$ cat src/rtl/uart_tx_frame.sv
// UART transmit framer: start bit, LSB-first payload, optional parity, stop.
// One serial bit per CLK cycle; TX_OUT and busy come straight from flops.
module uart_tx_frame #(
  parameter int DATA_WIDTH = 8
) (
  input  logic                  CLK,
  input  logic                  RST,
  input  logic [DATA_WIDTH-1:0] P_DATA,
  input  logic                  Data_Valid,
  input  logic                  PAR_EN,
  input  logic                  PAR_TYP,
  output logic                  TX_OUT,
  output logic                  busy
);

  localparam int CW =
    (DATA_WIDTH > 1) ? $clog2(DATA_WIDTH) : 1;
  localparam logic [CW-1:0] LAST = CW'(DATA_WIDTH - 1);

  typedef enum logic [2:0] {
    IDLE,
    START,
    DATA,
    PARITY,
    STOP
  } state_t;

  state_t                  state;
  logic [CW-1:0]           cnt;
  logic [CW-1:0]           cnt_nx;
  logic [DATA_WIDTH-1:0]   data;
  logic                    par_en;
  logic                    par_typ;

  assign cnt_nx = cnt + CW'(1);

  // Outputs are registered, so each branch loads the bit of the state
  // being entered rather than the one being left.
  always_ff @(posedge CLK or posedge RST) begin
    if (RST) begin
      state   <= IDLE;
      cnt     <= '0;
      data    <= '0;
      par_en  <= 1'b0;
      par_typ <= 1'b0;
      TX_OUT  <= 1'b1;
      busy    <= 1'b0;
    end else begin
      case (state)
        IDLE: begin
          if (Data_Valid) begin
            data    <= P_DATA;
            par_en  <= PAR_EN;
            par_typ <= PAR_TYP;
            state   <= START;
            TX_OUT  <= 1'b0;
            busy    <= 1'b1;
          end
        end
        START: begin
          state  <= DATA;
          cnt    <= '0;
          TX_OUT <= data[0];
        end
        DATA: begin
          if (cnt == LAST) begin
            if (par_en) begin
              state  <= PARITY;
              TX_OUT <= (^data) ^ par_typ;
            end else begin
              state  <= STOP;
              TX_OUT <= 1'b1;
            end
          end else begin
            cnt    <= cnt_nx;
            TX_OUT <= data[cnt_nx];
          end
        end
        PARITY: begin
          state  <= STOP;
          TX_OUT <= 1'b1;
        end
        STOP: begin
          if (Data_Valid) begin
            data    <= P_DATA;
            par_en  <= PAR_EN;
            par_typ <= PAR_TYP;
            state   <= START;
            TX_OUT  <= 1'b0;
            busy    <= 1'b1;
          end else begin
            state  <= IDLE;
            TX_OUT <= 1'b1;
            busy   <= 1'b0;
          end
        end
        default: begin
          state  <= IDLE;
          TX_OUT <= 1'b1;
          busy   <= 1'b0;
        end
      endcase
    end
  end

endmodule
$ cat config.mk
export PLATFORM = ihp-sg13g2
export DESIGN_NAME = uart_tx_frame
export DESIGN_NICKNAME = d
export VERILOG_FILES = /design/src/rtl/uart_tx_frame.sv
export SDC_FILE = /design/constraint.sdc
export NUM_CORES = 1
export LEC_CHECK = 0
export ABC_AREA = 1
export BUFFER_PORTS_ARGS = -buffer_cell sg13g2_buf_2
export CAP_MARGIN = 5
export CORE_UTILIZATION = 28
export CTS_CLUSTER_SIZE = 4
export DETAILED_ROUTE_END_ITERATION = 12
export HOLD_SLACK_MARGIN = 0.1
export MAX_ROUTING_LAYER = Metal4
export SLEW_MARGIN = 20
export SYNTH_ARGS = -nofsm -noshare
export SYNTH_HDL_FRONTEND = slang
export SYNTH_SLANG_ARGS = --single-unit
$ cat constraint.sdc
create_clock -name CLK -period 1.41 [get_ports CLK]
set_input_delay 0.2115 -clock CLK [delete_from_list [all_inputs] [get_ports CLK]]
set_output_delay 0.2115 -clock CLK [all_outputs]
set_load 0.02 [all_outputs]
==> results of run 1 <==
per-layer routing:
layer | vias to the layer above | global-route usage | wire, um | share of wire
Metal1 | 439 | - | - | -
Metal5 | - | - | 0 | 0
Metal2 | 360 | 0.0961 | 1630 | 0.54
Metal3 | 16 | 0.0553 | 1310 | 0.43
Metal4 | 0 | 0.00184 | 78 | 0.026
worst max-delay path: cells and delay by family, from the launching register on:
family        cells  cell delay (ps)
buf+inv           1               50
flops             1              260
simple gates      5              520
worst max-delay path by stage:
stage	cells past startpoint	slack, ps	to
floorplan	12	590	TX_OUT
global route	6	300	state[2]
global placement	6	470	state[2]
finish	6	420	state[2]
detailed placement	6	460	state[2]
CTS	6	420	state[2]
logic make-up after synthesis:
family                 share of synthesized area
buffers and inverters                     0.0739
multiplexers                              0.0308
XOR/XNOR                                  0.0329
AO/OA/AOI/OAI                              0.115
AND/OR/NAND/NOR                            0.248
flip-flops                                 0.499
cell type report:
type                    instances  area (um^2)
flip-flops and latches         18          882
multi-input cells              80          755
fillers                       411         3950
clock inverters                 2         10.9
inverters                      19          122
clock buffers                   5         72.6
repair buffers                 18          156
through the flow:
stage | util | power, W | hold WS (ps) | setup WS, ps | instance area [um^2]
2_1_floorplan | - | 0.00175 | 270 | 593 | 1770
3_3_place_gp | 0.322 | 0.00191 | 279 | 466 | 1910
3_5_place_dp | 0.322 | 0.00194 | 302 | 464 | 1910
4_1_cts | 0.336 | 0.00221 | 192 | 417 | 2000
5_1_grt | 0.336 | 0.00238 | 186 | 300 | 2000
6_report | 0.336 | 0.00220 | 199 | 415 | 2000
where the power goes:
group	internal, W	switching [W]
Combinational	0.000341	0.000452
Sequential	0.00101	0.000130
Clock	0.000135	0.000127
cells in the final DEF, fill, tap and decap left out, types with 2 or more instances in the layout:
master	instances
sg13g2_a21oi_1	15
sg13g2_a22oi_1	2
sg13g2_buf_1	4
sg13g2_buf_2	14
sg13g2_buf_4	5
sg13g2_dfrbpq_1	18
sg13g2_inv_1	17
sg13g2_inv_4	3
sg13g2_mux2_1	3
sg13g2_nand2_1	17
sg13g2_nand2_2	6
sg13g2_nand2b_1	2
sg13g2_nand3_1	5
sg13g2_nor2_1	12
sg13g2_nor2_2	3
sg13g2_nor3_1	2
sg13g2_o21ai_1	5
sg13g2_xnor2_1	3
flip-flops by register name (all words and copies together) (netlist names):
name	cells
busy	1
data	8
cnt	3
par_typ	1
state	3
par_en	1
TX_OUT	1
==> reports/results.md, run 1 <==
| Stage | Result | This run |
| --- | --- | --- |
| critical path | Critical Path Start Type | flop |
| timing | RSZ-0062 raised after global routing | false |
| timing | Worst relative slew slack | 0.904 |
| placement | # placed instances | 135 |
| critical path | Startpoint-to-endpoint class of the critical path | reg -> reg |
| floorplanning | Die height | 114 um |
| logic synthesis | Number of warnings issued by yosys | 1 |
| floorplanning | Well-tap cell count | 0 |
| critical path | Crit path max fanout | 7 |
| critical path | Worst endpoint data arrival time | 1020 ps |
| clock tree | Number of setup buffers added after CTS | 0 |
| min path | Source of the worst hold timing path | PAR_TYP |
| route | Number of optimization iterations in the first detailed-route pass | 4 |
| route | Routed wire length per instance | 21.2 um |
| clock tree | Maximum clock path buffer count | 2 |
| floorplanning | Row count | 20 |
| route | DRC violations left | 0 |
| clock tree | Number of sinks on the clock net | 18 |
| critical path | Worst r2r src | cnt[0] |
| critical path | Critical Path RT | 1440 ps |
| timing | Number of endpoints with negative hold slack in the final report | 0 |
| timing | Worst Max-Slew Pin Slew | 240 ps |
| power | Worst supply voltage drop on vdd | 7690 uV |
| cells and area | Post-layout net count | 155 |
| power | Reported leakage power | 252 nW |
| floorplanning | Starting density of the core | 0.297 |
| logic synthesis | Cell with the most instances after synthesis | sg13g2_dfrbpq_1 |
| power | Power density over the cells | 1100 mW/mm^2 |
| critical path | Critical R2R Capture | state[2] |
| timing | Final total negative setup slack | 0 ps |
| min path | Hold Path Cell Cnt | 3 |
| clock tree | Number of buffers inserted during clock tree synthesis | 5 |
| job | Max-capacitance violation count | 0 |
| clock tree | Maximum level of the CTS H-tree | 2 |
| critical path | Ordered cell list for the critical path | nand2_2, nor2_1, nor2_2, inv_1, nand2b_1, nor4_1 |
| logic synthesis | Share of the yosys chip area belonging to registers | 0.499 |
| clock tree | Source-to-sink clock delay at the later pin of the worst-skew pair | 190 ps |
| grt | Antenna violations before repair | 0 |
| placement | Quantity of I/O buffers inserted on ports | 14 |
| clock tree | Number of buffers inserted for hold repair after clock tree synthesis | 0 |
| logic synthesis | Mean post-synth cell area | 15.0 um^2 |
| grt | Global-route wire length before repair | 5180 um |
| placement | RePlAce Congestion | 0.542 |
| route | Number of violations reported at the end of detailed-routing iteration 0 | 50 |
| min path | Endpoint with the worst hold slack | par_typ |
| logic synthesis | Synthesis-stage register bit count | 18 |
| logic synthesis | Mapped cell area | 0.00177 mm^2 |
| grt | Largest net degree at the start of global routing | 9 |
| logic synthesis | Top post-synthesis cells by area | sg13g2_dfrbpq_1 (50%), sg13g2_a21oi_1 (7.7%), sg13g2_nand2_1 (7.0%), sg13g2_nor2_1 (4.9%), sg13g2_inv_1 (4.6%) |
| timing | Share of the cycle needed by the critical path after routing | 0.705 |
| logic synthesis | Gate count after technology mapping | 118 |
| route | WL final | 3010 um |
| min path | Type of the worst min-delay path | in -> reg |
| timing | FMAX | 1010 MHz |
| cells and area | Ratio of cells with drive above 1 in the final layout | 0.239 |
| route | Total number of vias | 815 |
| route | Number of vias per cell | 5.74 |
| floorplanning | Die footprint | 0.0131 mm^2 |
| timing | Skew final | 1.68 ps |
| timing | Number of pins with negative max-slew slack in the final report | 0 |
| critical path | Cell count of the worst reg-to-reg path | 6 |
| critical path | Peak per-stage delay on the critical path | 260 ps |
| cells and area | Final standard cell count with taps included and fillers excluded | 142 |
| cells and area | Antenna cell count | 0 |
| critical path | Critical path endpoint category | flop |
| logic synthesis | Leading post-synthesis cells by instance count | sg13g2_dfrbpq_1 (18), sg13g2_nand2_1 (17), sg13g2_a21oi_1 (15), sg13g2_inv_1 (15), sg13g2_nor2_1 (12) |
| logic synthesis | Leading area contributor after synthesis | sg13g2_dfrbpq_1 |
| cells and area | Layout-stage area growth over the synthesis result | 13.0% |
| logic synthesis | Number of nets in the synthesized netlist | 131 |
| clock tree | CTS tree | done |
| critical path | Register-to-Register Setup Slack | 420 ps |
| clock tree | Root Driver | sg13g2_buf_4 |
| logic synthesis | Number of distinct library cell variants in the gate-level netlist after synthesis | 22 |
| timing | Number of max-fanout violations in the final report | 0 |
| run status | Result of the run | finished clean |
| placement | Placed wire-length estimate | 2390 um |
| floorplanning | Die Span X | 114 um |
| timing | Final number of setup-violating endpoints | 0 |
| critical path | Critical path's slowest cell | sg13g2_dfrbpq_1 |
| grt | Via count of the first global-routing pass | 885 |
| clock tree | Worst-path clk slew | 40 ps |
| clock tree | Number of gates given a new drive strength after cts | 0 |
| logic synthesis | Share of the synthesized area in the top cell type | 0.499 |
| grt | Global routing usage summed across all routing layers | 0.0515 |
| floorplanning | Top-level I/O count | 15 |
| logic synthesis | Most used flip-flop cell after synthesis | sg13g2_dfrbpq_1 |
| critical path | Startpoint of the most critical setup path | cnt[0] |
| floorplanning | Core region area | 0.00595 mm^2 |
| route | Antenna-violating nets left | 0 |
| grt | Total grt overflow | 0 |
| timing | Min Clock Period, post-route | 995 ps |
Note: power is estimated with default switching activity, not from simulation.
==> run 2: changes to the inputs <==
==> constraint.sdc (replaced) <==
create_clock -name CLK -period 0.97 [get_ports CLK]
set_input_delay 0.1455 -clock CLK [delete_from_list [all_inputs] [get_ports CLK]]
set_output_delay 0.1455 -clock CLK [all_outputs]
set_load 0.02 [all_outputs]
==> run 2 against run 1 <==
Compared with the run above:
- critical path depth grew 6
- setup slack got worse by 360 ps
- first-iteration DRC count up 36%
- hold slack worse by 65 ps
- die area unchanged
- via count grew 0.25%
- power rose by 50%
- highest routed layer unchanged
==> reports/results.md, run 2 (synthesis results as in run 1) <==
| Stage | Result | This run |
| --- | --- | --- |
| timing | Minimum hold slack | 134 ps |
| route | Number of optimization iterations in the first detailed-route pass | 4 |
| grt | Layer carrying the most global-route usage | Metal2 |
| cells and area | Most frequent cells in the layout | sg13g2_inv_1 (17), sg13g2_buf_2 (17), sg13g2_a21oi_1 (15) |
| timing | Number of pins with negative max-slew slack in the final report | 0 |
| route | Antenna-violating nets left | 0 |
| cells and area | Share of the core filled with cells | 0.346 |
| floorplanning | Well-tap cell count | 0 |
| job | Max-capacitance violation count | 0 |
| timing | Crit path setup slack, layout | 56.9 ps |
| grt | Largest net degree at the start of global routing | 9 |
| floorplanning | Row count | 20 |
| cells and area | Register with the highest flop count | data |
| route | DRC violations left | 0 |
| route | Routed wire length per instance | 21.2 um |
| grt | Global routing usage summed across all routing layers | 0.0516 |
| critical path | Critical Path RT | 1040 ps |
| timing | Final number of setup-violating endpoints | 0 |
| floorplanning | Top-level I/O count | 15 |
| critical path | Worst r2r src | data[4] |
| grt | Via count of the first global-routing pass | 889 |
| clock tree | Number of buffers inserted for hold repair after clock tree synthesis | 0 |
| grt | Total grt overflow | 0 |
| clock tree | Worst-path clk slew | 40 ps |
| route | Number of vias per cell | 5.63 |
| critical path | Cell count of the worst reg-to-reg path | 12 |
| grt | Metal2 layer usage reported by global route | 0.0939 |
| clock tree | Number of buffers inserted during clock tree synthesis | 5 |
| floorplanning | Die Span X | 114 um |
| clock tree | Maximum level of the CTS H-tree | 2 |
| grt | GR Layer Usage Metal4 | 0.000737 |
| grt | Antenna violations before repair | 0 |
| clock tree | Maximum clock path buffer count | 2 |
| power | Worst supply voltage drop on vdd | 8290 uV |
| grt | Metal3 Usage GRT | 0.0582 |
| critical path | Critical path endpoint category | flop |
| timing | Min Clock Period, post-route | 913 ps |
| min path | Type of the worst min-delay path | in -> reg |
| placement | # placed instances | 137 |
| critical path | Crit path max fanout | 3 |
| timing | Skew final | 1.34 ps |
| min path | Source of the worst hold timing path | P_DATA[5] |
| cells and area | Flip-flop count of the largest register after layout | 8 |
| cells and area | # fillers | 403 |
| cells and area | Layout-stage area growth over the synthesis result | 16.5% |
| placement | Worst setup slack after placement | 58.7 ps |
| floorplanning | Core region area | 0.00595 mm^2 |
| timing | Share of the cycle needed by the critical path after routing | 0.941 |
| floorplanning | Die footprint | 0.0131 mm^2 |
| power | Reported leakage power | 251 nW |
| critical path | Register-to-Register Setup Slack | 60 ps |
| timing | Number of max-fanout violations in the final report | 0 |
| min path | Endpoint with the worst hold slack | data[5] |
| route | Total number of vias | 817 |
| cells and area | Final standard cell count with taps included and fillers excluded | 145 |
| route | Number of violations reported at the end of detailed-routing iteration 0 | 68 |
| cells and area | Ratio of cells with drive above 1 in the final layout | 0.331 |
| floorplanning | Die height | 114 um |
| timing | FMAX | 1100 MHz |
| critical path | Startpoint-to-endpoint class of the critical path | reg -> reg |
| route | WL final | 3070 um |
| critical path | Critical Path Start Type | flop |
| min path | Hold Path Cell Cnt | 3 |
| timing | Worst Max-Slew Pin Slew | 143 ps |
| timing | RSZ-0062 raised after global routing | true |
| clock tree | Root Driver | sg13g2_buf_4 |
| critical path | Worst endpoint data arrival time | 980 ps |
| cells and area | Register Area | 891 um^2 |
| timing | Number of endpoints with negative hold slack in the final report | 0 |
| clock tree | Number of sinks on the clock net | 18 |
| timing | Worst relative slew slack | 0.943 |
| grt | Global-route wire length before repair | 5200 um |
| clock tree | CTS tree | done |
| cells and area | Antenna cell count | 0 |
| power | Power density over the cells | 1600 mW/mm^2 |
| cells and area | Area used by multi-input combinational logic | 773 um^2 |
| run status | Result of the run | finished clean |
| placement | Placed wire-length estimate | 2440 um |
| placement | RePlAce Congestion | 0.541 |
| placement | Quantity of I/O buffers inserted on ports | 14 |
| clock tree | Source-to-sink clock delay at the later pin of the worst-skew pair | 190 ps |
| critical path | Critical R2R Capture | TX_OUT |
| cells and area | Largest regs | data x8, cnt x3, state x3 |
| cells and area | Post-layout net count | 158 |
| floorplanning | Starting density of the core | 0.297 |
-- run 2: how the worst max path moves through the flow --
stage	from	to	slack [ps]
global placement	cnt[0]	state[2]	70
finish	data[4]	TX_OUT	60
detailed placement	data[4]	TX_OUT	60
floorplan	par_typ	TX_OUT	150
CTS	par_typ	TX_OUT	30
global route	data[0]	TX_OUT	-30
-- run 2: worst max-delay path, stage by stage (launching register included) --
cell             delay (ps)
sg13g2_dfrbpq_2         210
sg13g2_inv_4             40
sg13g2_nand2_2           30
sg13g2_nand3_1          110
sg13g2_nand2_1           70
sg13g2_nand2_2           60
sg13g2_nand2_2           40
sg13g2_nand2_2           50
sg13g2_nand2_2           40
sg13g2_nand2_2           40
sg13g2_nand2_1           30
sg13g2_nand2_1           40
sg13g2_nand2_1           30
-- run 2: power by group --
part | switching [W] | internal, W
Combinational | 0.000710 | 0.000541
Sequential | 0.000194 | 0.00149
Clock | 0.000171 | 0.000195
Total | 0.00107 | 0.00223
-- run 2: final cells by class --
class / count / area share
clock inverter: 2 / 0.00529
inverter: 19 / 0.0590
multi-input combinational: 80 / 0.375
clock buffer: 5 / 0.0352
timing repair buffer: 21 / 0.0925
sequential: 18 / 0.433
-- run 2: per-layer routing --
layer / share of wire / wire length, um
Metal5: 0 / 0
Metal4: 0.025 / 77
Metal3: 0.42 / 1290
Metal2: 0.56 / 1710
-- run 2: per-stage QoR --
| step | TNS (ps) | instance area, um^2 | total power, W |
|---|---|---|---|
| 2_1_floorplan | 0 | 1770 | 0.00254 |
| 3_3_place_gp | 0 | 1940 | 0.00280 |
| 3_5_place_dp | 0 | 1940 | 0.00284 |
| 4_1_cts | 0 | 2020 | 0.00323 |
| 5_1_grt | -27.3 | 2060 | 0.00358 |
| 6_report | 0 | 2060 | 0.00330 |
-- run 2: timing repair --
action | CTS | global route
resized for setup | 0 | 10
setup buffers | 0 | 1
endpoints found under the setup margin | 0 | 2
==> run 3: changes to the inputs <==
--- a/config.mk
+++ b/config.mk
@@ -8,11 +8,12 @@
 export ABC_AREA = 1
 export BUFFER_PORTS_ARGS = -buffer_cell sg13g2_buf_2
 export CAP_MARGIN = 5
-export CORE_UTILIZATION = 28
+export CORE_UTILIZATION = 45
 export CTS_CLUSTER_SIZE = 4
 export DETAILED_ROUTE_END_ITERATION = 12
 export HOLD_SLACK_MARGIN = 0.1
 export MAX_ROUTING_LAYER = Metal4
+export PLACE_DENSITY = 0.66
 export SLEW_MARGIN = 20
 export SYNTH_ARGS = -nofsm -noshare
 export SYNTH_HDL_FRONTEND = slang
==> run 3 against run 2 <==
Compared with the run above:
- via count up 6.6%
- cell count is 2.1% higher
- die area is 27% lower
- critical path depth unchanged
- power rose by 0.16%
- sequential cell count did not move
- sequential share of layout area decreased by 0.25 points
- utilization increased by 20 points
- non-clock buffer count increased by 3
- clock power decreased by 26%
- register-to-register slack got worse by 40 ps
- first-iteration DRC count fell by 22%
- critical path type unchanged
==> reports/results.md, run 3 (synthesis results as in run 1) <==
| Stage | Result | This run |
| --- | --- | --- |
| timing | FMAX | 1050 MHz |
| cells and area | Antenna cell count | 0 |
| job | Max-capacitance violation count | 0 |
| grt | Global routing usage summed across all routing layers | 0.0681 |
| placement | Placed wire-length estimate | 2380 um |
| placement | RePlAce Congestion | 0.587 |
| floorplanning | Starting density of the core | 0.468 |
| floorplanning | Die height | 97.7 um |
| floorplanning | Top-level I/O count | 15 |
| timing | Number of endpoints with negative hold slack in the final report | 0 |
| critical path | Critical path's slowest cell | sg13g2_dfrbpq_2 |
| grt | Largest net degree at the start of global routing | 9 |
| placement | Placed standard-cell area | 0.00194 mm^2 |
| cells and area | Largest regs | data x8, cnt x3, state x3 |
| route | Routed wire length per instance | 20.9 um |
| grt | Total grt overflow | 0 |
| floorplanning | Core region area | 0.00377 mm^2 |
| cells and area | Register with the highest flop count | data |
| timing | Worst relative slew slack | 0.906 |
| min path | Type of the worst min-delay path | in -> reg |
| clock tree | Maximum level of the CTS H-tree | 2 |
| critical path | Critical Path Start Type | flop |
| cells and area | Final standard cell count with taps included and fillers excluded | 148 |
| timing | Min Clock Period, post-route | 949 ps |
| power | Power density over the cells | 1590 mW/mm^2 |
| cells and area | Ratio of cells with drive above 1 in the final layout | 0.351 |
| critical path | Crit path buffers/inverters | 1 |
| power | Reported leakage power | 113 nW |
| placement | Quantity of I/O buffers inserted on ports | 14 |
| cells and area | Post-layout net count | 161 |
| critical path | Critical path's most frequent cell | sg13g2_nand2_2 |
| floorplanning | Well-tap cell count | 0 |
| critical path | Startpoint-to-endpoint class of the critical path | reg -> reg |
| clock tree | Maximum clock path buffer count | 2 |
| critical path | Peak per-stage delay on the critical path | 220 ps |
| grt | Antenna violations before repair | 0 |
| clock tree | Number of sinks on the clock net | 18 |
| cells and area | Post-route design area | 0.00208 mm^2 |
| critical path | Top cell family by delay on the critical path | simple AND/OR/NAND/NOR gates |
| clock tree | Source-to-sink clock delay at the later pin of the worst-skew pair | 190 ps |
| cells and area | # fillers | 232 |
| placement | # placed instances | 137 |
| clock tree | Worst-path clk slew | 60 ps |
| route | Number of violations reported at the end of detailed-routing iteration 0 | 53 |
| timing | Number of pins with negative max-slew slack in the final report | 0 |
| critical path | Ordered cell list for the critical path | inv_4, nand2_2, nand3_1, nand2_2, nand2_2, nand2_2, nand2_2, nand2_2, nand2_2, nand2_2, nand2_2, nand2_2 |
| timing | Skew final | 5.63 ps |
| cells and area | Layout-stage area growth over the synthesis result | 17.5% |
| cells and area | Flip-flop count of the largest register after layout | 8 |
| route | Total number of vias | 871 |
| timing | Number of max-fanout violations in the final report | 0 |
| power | Worst supply voltage drop on vdd | 9880 uV |
| route | Number of vias per cell | 5.89 |
| run status | Result of the run | finished clean |
| floorplanning | Die footprint | 0.00954 mm^2 |
| route | DRC violations left | 0 |
| critical path | Worst endpoint data arrival time | 1020 ps |
| floorplanning | Row count | 16 |
| cells and area | Commonest non-fill, non-tap cell in the layout | sg13g2_buf_2 |
| timing | Share of the cycle needed by the critical path after routing | 0.978 |
| clock tree | Root Driver | sg13g2_buf_2 |
| timing | Final number of setup-violating endpoints | 0 |
| route | WL final | 3100 um |
| timing | Worst Max-Slew Pin Slew | 236 ps |
| timing | RSZ-0062 raised after global routing | true |
| floorplanning | Die Span X | 97.7 um |
| route | Antenna-violating nets left | 0 |
| clock tree | Number of buffers inserted during clock tree synthesis | 5 |
| grt | Via count of the first global-routing pass | 909 |
| clock tree | Number of buffers inserted for hold repair after clock tree synthesis | 0 |
| clock tree | CTS tree | done |
| grt | Global-route wire length before repair | 5010 um |
| critical path | Critical Path RT | 1040 ps |
| critical path | Critical path endpoint category | flop |
| route | Number of optimization iterations in the first detailed-route pass | 4 |
| cells and area | Most frequent cells in the layout | sg13g2_buf_2 (19), sg13g2_inv_1 (17), sg13g2_nand2_2 (15), sg13g2_a21oi_1 (15), sg13g2_dfrbpq_1 (12) |
| critical path | Crit path max fanout | 2 |
## run 3: cell types whose count changed in the layout (fill, tap and decap cells not counted)
cell | before | now
sg13g2_nand2_1 | 13 | 8
sg13g2_dfrbpq_2 | 5 | 6
sg13g2_buf_1 | 3 | 8
sg13g2_dfrbpq_1 | 13 | 12
sg13g2_buf_2 | 17 | 19
sg13g2_nand2_2 | 10 | 15
sg13g2_buf_4 | 6 | 2
## run 3: power breakdown
| group | switching, W | internal (W) |
|---|---|---|
| sequential | 0.000181 | 0.00149 |
| clock | 0.000163 | 0.000109 |
| combinational | 0.000778 | 0.000591 |
## run 3: per-layer routing
metal   wire, um  vias up  GRT usage
Metal4       181        0    0.00210
Metal5         0        -          -
Metal3      1400       40     0.0785
Metal1         -      454          -
Metal2      1520      377      0.120
## run 3: what timing repair did
item	in CTS	in global routing
setup endpoints to repair	0	3
gates resized for setup	0	16
setup buffers	0	4
## run 3: cell type report
type	instances	area (um^2)	share of cell area
Sequential cell	18	893	0.430
Clock buffer	5	45.4	0.0219
Multi-Input combinational cell	80	791	0.381
Inverter	19	122	0.0586
Clock inverter	2	10.9	0.00524
Timing Repair Buffer	24	214	0.103
## run 3: metrics by stage
| step | utilization | setup WS (ps) | hold WS (ps) | TNS [ps] | total power, W |
|---|---|---|---|---|---|
| floorplan | - | 153 | 260 | 0 | 0.00254 |
| global route | 0.550 | -51.6 | 112 | -51.6 | 0.00355 |
| global placement | 0.515 | 79.1 | 285 | 0 | 0.00281 |
| detailed placement | 0.515 | 44.2 | 288 | 0 | 0.00285 |
| finish | 0.550 | 21.2 | 129 | 0 | 0.00331 |
| CTS | 0.530 | 13.7 | 127 | 0 | 0.00313 |
## run 3: worst paths after layout
check / from / endpoint / slack (ps) / cells past startpoint
hold / removal: P_DATA[0] / data[0] / 130 / 3
max in group asynchronous: RST / data[2] / 470 / 3
setup reg to reg: data[4] / TX_OUT / 20 / 12
hold reg to reg: busy / busy / 310 / 2
setup / recovery: data[4] / TX_OUT / 20 / 12
min in group asynchronous: RST / data[0] / 190 / 2
## run 3: worst register-to-register path, stage delays in order (launching register included)
cell	delay, ps
sg13g2_dfrbpq_2	220
sg13g2_inv_4	30
sg13g2_nand2_2	40
sg13g2_nand3_1	110
sg13g2_nand2_2	60
sg13g2_nand2_2	60
sg13g2_nand2_2	40
sg13g2_nand2_2	50
sg13g2_nand2_2	50
sg13g2_nand2_2	50
sg13g2_nand2_2	40
sg13g2_nand2_2	50
sg13g2_nand2_2	30
